--- src/rtl/vpp_ts_pkg.sv ---
// Shared types and default timing constants for the VPP test-pin switch sequencer.
package vpp_ts_pkg;

    typedef enum logic [2:0] {
        IDLE,
        CONNECT,
        CHECK,
        ACTIVE,
        BREAK,
        DISCH
    } vpp_ts_state_e;

    localparam int DEF_SETTLE_CYC = 16;
    localparam int DEF_TMO_CYC    = 64;
    localparam int DEF_DISCH_CYC  = 8;
    localparam int DEF_CW         = 8;

endpackage

--- src/rtl/vpp_ts_sync2.sv ---
// Multi-flop synchronizer for the asynchronous level-sense comparator; all stages reset to 0.
module vpp_ts_sync2 #(
    parameter int STAGES = 2
) (
    input  logic clk_i,
    input  logic srst_i,
    input  logic d_i,
    output logic q_o
);

    logic [STAGES-1:0] sync_q;

    for (genvar gi = 0; gi < STAGES; gi++) begin : g_stage
        if (gi == 0) begin : g_first
            always_ff @(posedge clk_i) begin
                if (srst_i) sync_q[gi] <= 1'b0;
                else        sync_q[gi] <= d_i;
            end
        end else begin : g_rest
            always_ff @(posedge clk_i) begin
                if (srst_i) sync_q[gi] <= 1'b0;
                else        sync_q[gi] <= sync_q[gi-1];
            end
        end
    end

    assign q_o = sync_q[STAGES-1];

endmodule

--- src/rtl/vpp_ts_seq.sv ---
// Sequencer that enables, verifies and discharges the VPP test-pin path and
// acknowledges the controller over a four-phase REQ/ACK handshake.
module vpp_ts_seq
    import vpp_ts_pkg::*;
#(
    parameter int SETTLE_CYC = DEF_SETTLE_CYC,
    parameter int TMO_CYC    = DEF_TMO_CYC,
    parameter int DISCH_CYC  = DEF_DISCH_CYC,
    parameter int CW         = DEF_CW
) (
    input  logic CLK,
    input  logic RST,
    input  logic REQ,
    input  logic SENSE,
    output logic ACK,
    output logic VPPTSEN,
    output logic VPPTSDIS,
    output logic BUSY,
    output logic ERR
);

    // The shared down-counter is loaded with N-1 on state entry so the state lasts N cycles.
    localparam logic [CW-1:0] SETTLE_LD = CW'(SETTLE_CYC - 1);
    localparam logic [CW-1:0] TMO_LD    = CW'(TMO_CYC - 1);
    localparam logic [CW-1:0] DISCH_LD  = CW'(DISCH_CYC - 1);

    vpp_ts_state_e state_q;
    logic [CW-1:0] cnt_q;
    logic          ack_q;
    logic          en_q;
    logic          dis_q;
    logic          busy_q;
    logic          err_q;
    logic          sense_s;

    vpp_ts_sync2 #(.STAGES(2)) u_sense_sync (
        .clk_i  (CLK),
        .srst_i (RST),
        .d_i    (SENSE),
        .q_o    (sense_s)
    );

    always_ff @(posedge CLK) begin
        if (RST) begin
            state_q <= IDLE;
            cnt_q   <= '0;
            ack_q   <= 1'b0;
            en_q    <= 1'b0;
            dis_q   <= 1'b0;
            busy_q  <= 1'b0;
            err_q   <= 1'b0;
        end else begin
            case (state_q)
                IDLE: begin
                    if (REQ) begin
                        state_q <= CONNECT;
                        cnt_q   <= SETTLE_LD;
                        en_q    <= 1'b1;
                        busy_q  <= 1'b1;
                        err_q   <= 1'b0;
                    end
                end
                CONNECT: begin
                    if (!REQ) begin
                        state_q <= BREAK;
                        en_q    <= 1'b0;
                    end else if (cnt_q == '0) begin
                        state_q <= CHECK;
                        cnt_q   <= TMO_LD;
                    end else begin
                        cnt_q <= cnt_q - 1'b1;
                    end
                end
                CHECK: begin
                    if (!REQ) begin
                        state_q <= BREAK;
                        en_q    <= 1'b0;
                    end else if (sense_s) begin
                        state_q <= ACTIVE;
                        ack_q   <= 1'b1;
                    end else if (cnt_q == '0) begin
                        state_q <= BREAK;
                        en_q    <= 1'b0;
                        err_q   <= 1'b1;
                    end else begin
                        cnt_q <= cnt_q - 1'b1;
                    end
                end
                ACTIVE: begin
                    // A sagging SENSE here is deliberately not acted upon.
                    if (!REQ) begin
                        state_q <= BREAK;
                        en_q    <= 1'b0;
                    end
                end
                BREAK: begin
                    state_q <= DISCH;
                    cnt_q   <= DISCH_LD;
                    dis_q   <= 1'b1;
                end
                DISCH: begin
                    if (cnt_q == '0) begin
                        state_q <= IDLE;
                        dis_q   <= 1'b0;
                        ack_q   <= 1'b0;
                        busy_q  <= 1'b0;
                    end else begin
                        cnt_q <= cnt_q - 1'b1;
                    end
                end
                default: begin
                    state_q <= IDLE;
                    cnt_q   <= '0;
                    ack_q   <= 1'b0;
                    en_q    <= 1'b0;
                    dis_q   <= 1'b0;
                    busy_q  <= 1'b0;
                end
            endcase
        end
    end

    assign ACK      = ack_q;
    assign VPPTSEN  = en_q;
    assign VPPTSDIS = dis_q;
    assign BUSY     = busy_q;
    assign ERR      = err_q;

endmodule

--- config.mk ---
export PLATFORM = asap7
export DESIGN_NAME = vpp_ts_seq
export DESIGN_NICKNAME = d
export VERILOG_FILES = /design/src/rtl/vpp_ts_pkg.sv /design/src/rtl/vpp_ts_sync2.sv /design/src/rtl/vpp_ts_seq.sv
export SDC_FILE = /design/constraint.sdc
export NUM_CORES = 1
export LEC_CHECK = 0
export BUFFER_PORTS_ARGS = -buffer_cell BUFx2_ASAP7_75t_R
export CAP_MARGIN = 10
export CORE_MARGIN = 1
export CORE_UTILIZATION = 35
export CORNER = BC
export DETAILED_ROUTE_END_ITERATION = 6
export GPL_TIMING_DRIVEN = 0
export PLACE_DENSITY_LB_ADDON = 0.12
export SLEW_MARGIN = 25
export SYNTH_ARGS = -nofsm -noshare
export SYNTH_HDL_FRONTEND = slang
export SYNTH_SLANG_ARGS = --single-unit
--- constraint.sdc ---
# times in ps, capacitances in fF
create_clock -name CLK -period 250 [get_ports CLK]
set_input_delay 12.5 -clock CLK [delete_from_list [all_inputs] [get_ports CLK]]
set_output_delay 12.5 -clock CLK [all_outputs]
set_load 1 [all_outputs]
--- asap7_excerpts/config.mk ---
# Excerpt of asap7/config.mk
# A value set with ?= is a default, which the design's own settings replace.
export DONT_USE_CELLS          = *x1p*_ASAP7* *xp*_ASAP7*
export DONT_USE_CELLS          += SDF* ICG*
export PLACE_DENSITY ?= 0.60
export MIN_ROUTING_LAYER       ?= M2
export MIN_CLK_ROUTING_LAYER   ?= M4
export MAX_ROUTING_LAYER       ?= M7
--- asap7_excerpts/tech.lef ---
# Excerpt of asap7/lef/asap7_tech_1x_201209.lef
LAYER M1
  TYPE ROUTING ;
  DIRECTION VERTICAL ;
  PITCH 0.036 ;
  WIDTH 0.018 ;
END M1
LAYER M2
  TYPE ROUTING ;
  DIRECTION HORIZONTAL ;
  WIDTH 0.018 ;
  PITCH 0.045 0.036 ;
END M2
LAYER M3
  TYPE ROUTING ;
  DIRECTION VERTICAL ;
  PITCH 0.036 ;
  WIDTH 0.018 ;
END M3
LAYER M4
  TYPE ROUTING ;
  DIRECTION HORIZONTAL ;
  PITCH 0.048 ;
  WIDTH 0.024 ;
END M4
LAYER M5
  TYPE ROUTING ;
  DIRECTION VERTICAL ;
  PITCH 0.048 ;
  WIDTH 0.024 ;
END M5
LAYER M6
  TYPE ROUTING ;
  DIRECTION HORIZONTAL ;
  PITCH 0.064 ;
  WIDTH 0.032 ;
END M6
LAYER M7
  TYPE ROUTING ;
  DIRECTION VERTICAL ;
  PITCH 0.064 ;
  WIDTH 0.032 ;
  TYPE ROUTING ;
  DIRECTION VERTICAL ;
END M7
# Excerpt of asap7/lef/asap7sc7p5t_28_R_1x_220121a.lef
SITE asap7sc7p5t
  CLASS CORE ;
  SIZE 0.054 BY 0.270 ;
END asap7sc7p5t
--- asap7_excerpts/setRC.tcl ---
# Excerpt of asap7/setRC.tcl
# Resistance in kohm and capacitance in fF, per um of wire. Final timing uses extracted values instead.
set_layer_rc -layer M2 -resistance 4.62311E-02 -capacitance 1.84542E-01
set_layer_rc -layer M3 -resistance 3.63251E-02 -capacitance 1.53955E-01
set_layer_rc -layer M4 -resistance 2.03083E-02 -capacitance 1.89434E-01
set_layer_rc -layer M5 -resistance 1.93005E-02 -capacitance 1.71593E-01
set_layer_rc -layer M6 -resistance 1.18619E-02 -capacitance 1.76146E-01
set_layer_rc -layer M7 -resistance 1.25311E-02 -capacitance 1.47030E-01
set_wire_rc -signal -resistance 3.23151E-02 -capacitance 1.73323E-01
set_wire_rc -clock -resistance 5.13971E-02 -capacitance 1.44549E-01
--- asap7_excerpts/cells.lib ---
/* Parts of the Liberty data used for synthesis and timing (excerpt, values as in the source).
   Cells: for some kinds of gate, the type with the most instances after synthesis. It also covers
   part of the worst setup path after layout. Some of that path's arcs have their delay table, in
   full. Of an arc's conditions, only those that set its delay on the path are kept. All files have
   the units and conditions of the first. Other cells, attributes and tables are omitted. */
/* asap7/lib/NLDM/asap7sc7p5t_AO_RVT_FF_nldm_211120.lib.gz */
library (asap7sc7p5t_AO_RVT_FF_nldm_211120) {
  delay_model : table_lookup;
  capacitive_load_unit (1,ff);
  leakage_power_unit : "1pW";
  time_unit : "1ps";
  voltage_unit : "1V";
  input_threshold_pct_fall : 50;
  input_threshold_pct_rise : 50;
  nom_temperature : 0;
  nom_voltage : 0.77;
  output_threshold_pct_fall : 50;
  output_threshold_pct_rise : 50;
  slew_lower_threshold_pct_fall : 10;
  slew_lower_threshold_pct_rise : 10;
  slew_upper_threshold_pct_fall : 90;
  slew_upper_threshold_pct_rise : 90;
  operating_conditions (PVT_0P77V_0C) {
    process : 1;
    temperature : 0;
    voltage : 0.77;
  }
  lu_table_template (delay_template_7x7_x1) {
    variable_1 : input_net_transition;
    variable_2 : total_output_net_capacitance;
  }
  cell (AO21x1_ASAP7_75t_R) {
    area : 0.08748;
    leakage_power () {
      value : 82.0151;
    }
    pin (Y) {
      direction : output;
      function : "(A1 * A2) + (B)";
    }
    pin (A1) {
      direction : input;
      capacitance : 0.620008;
      rise_capacitance : 0.620008;
      fall_capacitance : 0.611597;
    }
    pin (A2) {
      direction : input;
      capacitance : 0.634173;
      rise_capacitance : 0.634173;
      fall_capacitance : 0.634001;
    }
    pin (B) {
      direction : input;
      capacitance : 0.634463;
      rise_capacitance : 0.626818;
      fall_capacitance : 0.634463;
    }
  }
  cell (AO221x1_ASAP7_75t_R) {
    area : 0.1458;
    pin (Y) {
      direction : output;
      function : "(A1 * A2) + (B1 * B2) + (C)";
      timing () {
        related_pin : "C";
        timing_sense : positive_unate;
        timing_type : combinational;
        when : "(A1 * !A2 * B1 * !B2)";
        cell_fall (delay_template_7x7_x1) {
          index_1 ("5, 10, 20, 40, 80, 160, 320");
          index_2 ("0.72, 1.44, 2.88, 5.76, 11.52, 23.04, 46.08");
          values ( \
            "20.9785, 23.5442, 27.8095, 35.2134, 48.896, 75.6456, 128.899", \
            "22.1031, 24.6781, 28.9409, 36.3468, 50.0355, 76.7738, 130.036", \
            "24.3661, 26.9338, 31.2034, 38.6154, 52.3054, 79.046, 132.306", \
            "28.2095, 30.8302, 35.1951, 42.6487, 56.3436, 83.0767, 136.345", \
            "34.0068, 36.7538, 41.2167, 48.8218, 62.7163, 89.6263, 142.861", \
            "42.6049, 45.5528, 50.1804, 57.9306, 71.8951, 98.8605, 152.445", \
            "55.3827, 58.6774, 63.7571, 71.9128, 86.1203, 113.055, 166.373" \
          );
        }
      }
    }
    pin (A1) {
      direction : input;
      capacitance : 0.524398;
      rise_capacitance : 0.51688;
      fall_capacitance : 0.524398;
    }
    pin (A2) {
      direction : input;
      capacitance : 0.490212;
      rise_capacitance : 0.487368;
      fall_capacitance : 0.490212;
    }
    pin (B1) {
      direction : input;
      capacitance : 0.570435;
      rise_capacitance : 0.570421;
      fall_capacitance : 0.570435;
    }
    pin (B2) {
      direction : input;
      capacitance : 0.537586;
      rise_capacitance : 0.537586;
      fall_capacitance : 0.532511;
    }
    pin (C) {
      direction : input;
      capacitance : 0.534412;
      rise_capacitance : 0.526688;
      fall_capacitance : 0.534412;
    }
  }
}
/* asap7/lib/NLDM/asap7sc7p5t_INVBUF_RVT_FF_nldm_220122.lib.gz */
library (asap7sc7p5t_INVBUF_RVT_FF_nldm_211120) {
  cell (INVx1_ASAP7_75t_R) {
    area : 0.04374;
    leakage_power () {
      value : 32.6162;
    }
    pin (Y) {
      direction : output;
      function : "!A";
    }
    pin (A) {
      direction : input;
      capacitance : 0.683716;
      rise_capacitance : 0.683678;
      fall_capacitance : 0.683716;
    }
  }
}
/* asap7/lib/NLDM/asap7sc7p5t_SIMPLE_RVT_FF_nldm_211120.lib.gz */
library (asap7sc7p5t_SIMPLE_RVT_FF_nldm_250407) {
  lu_table_template (delay_template_7x7) {
    variable_1 : input_net_transition;
    variable_2 : total_output_net_capacitance;
  }
  cell (AND4x2_ASAP7_75t_R) {
    area : 0.11664;
    pin (Y) {
      direction : output;
      function : "(A * B * C * D)";
      timing () {
        related_pin : "D";
        timing_sense : positive_unate;
        timing_type : combinational;
        cell_rise (delay_template_7x7) {
          index_1 ("5, 10, 20, 40, 80, 160, 320");
          index_2 ("1.44, 2.88, 5.76, 11.52, 23.04, 46.08, 92.16");
          values ( \
            "26.2911, 29.5639, 34.8911, 43.8691, 59.9227, 90.6575, 151.53", \
            "26.9154, 30.1883, 35.5136, 44.4924, 60.5628, 91.2817, 152.157", \
            "27.9629, 31.232, 36.5554, 45.5351, 61.5901, 92.335, 153.21", \
            "29.6108, 32.9151, 38.2894, 47.305, 63.3881, 94.1326, 155.008", \
            "32.0571, 35.4309, 40.8816, 50.0111, 66.2536, 97.086, 157.957", \
            "35.8941, 39.4073, 45.0193, 54.3003, 70.6581, 101.598, 162.665", \
            "41.4636, 45.2412, 51.2216, 61.0194, 77.6487, 108.914, 169.961" \
          );
        }
      }
    }
    pin (A) {
      direction : input;
      capacitance : 0.656848;
      rise_capacitance : 0.655768;
      fall_capacitance : 0.656848;
    }
    pin (B) {
      direction : input;
      capacitance : 0.613642;
      rise_capacitance : 0.613642;
      fall_capacitance : 0.602716;
    }
    pin (C) {
      direction : input;
      capacitance : 0.611367;
      rise_capacitance : 0.611367;
      fall_capacitance : 0.600087;
    }
    pin (D) {
      direction : input;
      capacitance : 0.629098;
      rise_capacitance : 0.629098;
      fall_capacitance : 0.616871;
    }
  }
  cell (NAND2x1_ASAP7_75t_R) {
    area : 0.08748;
    cell_leakage_power : 73.0228;
    leakage_power () {
      value : 73.0228;
    }
    pin (Y) {
      direction : output;
      function : "(!A) + (!B)";
    }
    pin (A) {
      direction : input;
      capacitance : 1.07898;
      rise_capacitance : 1.07898;
      fall_capacitance : 1.04531;
    }
    pin (B) {
      direction : input;
      capacitance : 1.08055;
      rise_capacitance : 1.07894;
      fall_capacitance : 1.08055;
    }
  }
  cell (NOR2x1_ASAP7_75t_R) {
    area : 0.08748;
    cell_leakage_power : 45.8729;
    leakage_power () {
      value : 45.8729;
    }
    pin (Y) {
      direction : output;
      function : "(!A * !B)";
    }
    pin (A) {
      direction : input;
      capacitance : 1.08944;
      rise_capacitance : 1.05275;
      fall_capacitance : 1.08944;
    }
    pin (B) {
      direction : input;
      capacitance : 1.10419;
      rise_capacitance : 1.10419;
      fall_capacitance : 1.10223;
    }
  }
}
/* asap7/lib/NLDM/asap7sc7p5t_SEQ_RVT_FF_nldm_220123.lib */
library (asap7sc7p5t_SEQ_RVT_FF_nldm_220123) {
  cell (DFFHQNx1_ASAP7_75t_R) {
    area : 0.2916;
    leakage_power () {
      value : 150.698;
    }
    pin (QN) {
      direction : output;
      function : "IQN";
    }
    pin (CLK) {
      direction : input;
      capacitance : 0.52201;
      rise_capacitance : 0.517449;
      fall_capacitance : 0.52201;
    }
    pin (D) {
      direction : input;
      capacitance : 0.62135;
      rise_capacitance : 0.62135;
      fall_capacitance : 0.619256;
    }
    ff (IQN,IQNN) {
      clocked_on : "CLK";
      next_state : "!D";
    }
  }
}
Cells and area after synthesis, for the excerpt's cell types
cells by type
  cell              number  area (um^2)
  DFFHQNx1          18      5.249
  AO21x1            16      1.400
  INVx1             14      0.612
  NAND2x1           9       0.787
  NOR2x1            8       0.700
  AND4x2            2       0.233
  AO221x1           1       0.146
  other types (21)  66      7.261
  all cells         134     16.388

Cell delays on the worst setup path of the routed design
Extracted parasitics: loads include the wires, and delays are computed at the effective capacitance, not at the whole load.

start of the path
  path type = register to register
  launch clock arrival = 34.1 ps

arc by arc
  cell      pins       transitions   input wire delay (ps)  input transition (ps)  output load (fF)  cell delay (ps)  arrival at the output (ps)
  DFFHQNx1  CLK to QN  rise to rise  0.0                    25.0                   4.14              51.3             85.4
  AND4x2    B to Y     rise to rise  0.5                    34.2                   6.31              40.0             125.9
  AND4x2    D to Y     rise to rise  0.7                    27.6                   4.40              34.5             161.1
  AOI221x1  A2 to Y    rise to fall  0.2                    22.2                   7.32              42.4             203.7
  AO221x1   C to Y     fall to fall  0.7                    79.2                   1.40              36.4             240.9
  AOI21x1   A1 to Y    fall to rise  0.1                    13.5                   0.66              8.3              249.3

end of the path
  arrival = 249.4 ps
  required time = 275.3 ps
  setup slack = 25.9 ps

==> metrics <==
FF-to-FF path depth 5; row count 25; hold wc startpoint RST; final wirelength 319 um; worst hold path class in2reg; Setup Skew 3.25 ps; worst reg2reg startpoint cnt_q[2]; Mean Syn Cell Area 0.122 um2; Residual DRC 0; Tmin final 224 ps; most common cell after layout, fill and taps aside BUFx2; share of cells above drive strength 1 30.4%; Yosys warnings 1; routed length per instance 1.61 um; FF-to-FF End state_q[2]; final core occ 41.2%; worst endpoint required time 275 ps; Lkg Pwr 10.8 nW; Achievable Freq 4.46 GHz; R2R Setup Slk 26 ps; antenna-violating nets left 0; Hold Vio Cnt, Final 0; Resized Gates After CTS 0; Yosys cell types 28; crit end category flop; Max VDD drop 4.20 mV; Pre-antenna DRT Iters 4; M3 routed WL 153 um; number of synthesized register bits 18; sequential fraction of the synthesis area 32.0%; slowest cell delay on critical path 51 ps; number of max-cap violations 0; outcome finished, final reports clean; worst-path cell chain AND4x2, AND4x2, AOI221x1, AO221x1, AOI21x1; GP Congestion 0.479; Overflow after GRT 0; Fillers 228; Max-slew headroom 75.3%; chip width 8.84 um; Hold Path Stages 4; placed cell count 191; postcts setup bufs 0; clock slew at reported path FFs 25 ps; pin count of the biggest net entering global routing 11; Die H 8.84 um; clk root buf BUFx2; final setup vio count 0; wl on M2 141 um; IO Count 9; Detailed Place HPWL 236 um; routed wl M4 20 um; fin crit share 89.6%; commonest non-fill, non-tap cells in the layout BUFx2, DFFHQNx1, AO21x1; slowest CP cell DFFHQNx1; Slew Viols, Final 0; WS Path Type reg2reg; gr usage total 5.37%; drt initial violations 31; Worst Path Arrival 249 ps; post-synth top area share 32.0%; CTS buffer count 3; critical path peak fanout 7; mean number of vias per cell 6.27; Pwr Density 35,400 nW/um2; Yosys top cell by area DFFHQNx1; crit path capture state_q[2]; CTS tree built; Clock Path Buffers 2; die area 78.2 um2; fin cells 198; post-synth design cell area 16.4 um2; post-synthesis cell count 134; Worst-Margin Slew 79.2 ps; ant diodes 0; I/O Buffers 7; global-route wire length before repair 536 um; Syn-to-layout area delta 15.4%; vias in the first global route 1,159; TNS Setup 0 ps; nets@finish 153; area of the core 45.9 um2; initial core utilization 35.7%; via count 1,242; Pwr Total 0.000669 W; depth of the CTS H-tree 1; Setup crit start cnt_q[2]; Syn Nets 138; Synth area leaders DFFHQNx1, AO21x1, NAND2x1; Crit path top cell by count AND4x2; Worst Setup Start Kind flop; clock net sink count 18; RSZ-0062 raised after global routing false; Skew-Pair Late Insertion Delay 34 ps
sequential cells by signal, indices dropped and copies added, names as in the netlist:
name	count
u_sense_sync.q_o	1
u_sense_sync.sync_q	1
cnt_q	8
ACK	1
ERR	1
BUSY	1
VPPTSDIS	1
VPPTSEN	1
state_q	3
layout make-up:
cell class                 instances  area, um2  area share [%]
sequential                        18       5.25            27.8
timing repair buffer              10      0.729            3.86
inverter                          14      0.612            3.24
buffer                             8      0.671            3.55
multi-input combinational         94       9.86            52.1
tap                               50       1.46            7.71
clock buffer                       4      0.335            1.77
through the flow:
stage	area, um2	hold WS [ps]	setup WS, ps
floorplan	16.4	15.5	42.2
global placement	18.4	27.6	27.4
detailed placement	18.4	27.5	29.3
CTS	18.8	0.328	26.5
global route	18.9	10.1	19.2
finish	18.9	10.8	25.9
cells by family (layout without fill, tap and decap cells):
group,count (synthesis),in the layout,share of synthesized area [%]
AOI/OAI and AO/OA,51,51,35.9
and+or+nand+nor,42,42,23.3
buffers and inverters,22,36,7.83
DFF,18,18,32.0
xor gates and xnor gates,1,1,0.979
report_power, final:
group	internal (W)	switching, W
Sequential	0.000167	0.0000255
Clock	0.0000259	0.0000358
Combinational	0.000191	0.000224
cell usage after synthesis, drive strengths merged:
library cell,n
AND2,6
AND3,4
AND4,4
AND5,1
AO21,17
AO22,1
AO221,1
AO32,5
AOI21,6
AOI211,4
AOI22,1
AOI221,2
BUF,8
DFFHQN,18
INV,14
NAND2,9
NOR2,8
OA21,5
OA211,6
OAI21,3
OR2,2
OR3,6
OR4,2
XNOR2,1
per-layer routing:
metal / track usage [%] / part of all wire [%] / up-vias
M6: 0 / 0 / 0
M2: 12.7 / 44 / 684
M5: 1.06 / 1.3 / 0
M1: - / - / 511
M4: 2.18 / 6.3 / 4
M3: 10.0 / 48 / 43
M7: 0 / 0 / -
worst min path at each step:
| stage | to | slack (ps) |
|---|---|---|
| 2_1_floorplan | u_sense_sync.sync_q[0] | 15 |
| 3_3_place_gp | u_sense_sync.sync_q[0] | 28 |
| 3_5_place_dp | u_sense_sync.sync_q[0] | 28 |
| 4_1_cts | u_sense_sync.sync_q[0] | 0.3 |
| 5_1_grt | cnt_q[1] | 10 |
| 6_report | cnt_q[1] | 11 |
repair_timing:
item	CTS	global route
hold buffers	2	1
hold endpoints to repair	2	1
setup endpoints to repair	0	0
worst max-delay path, delay by kind of cell, from the launching register on:
family | cells | cell delay (ps)
flip-flops | 1 | 51
AO/OA/AOI/OAI | 3 | 87
AND/OR/NAND/NOR | 2 | 75
(Power assumes the default switching activity.)
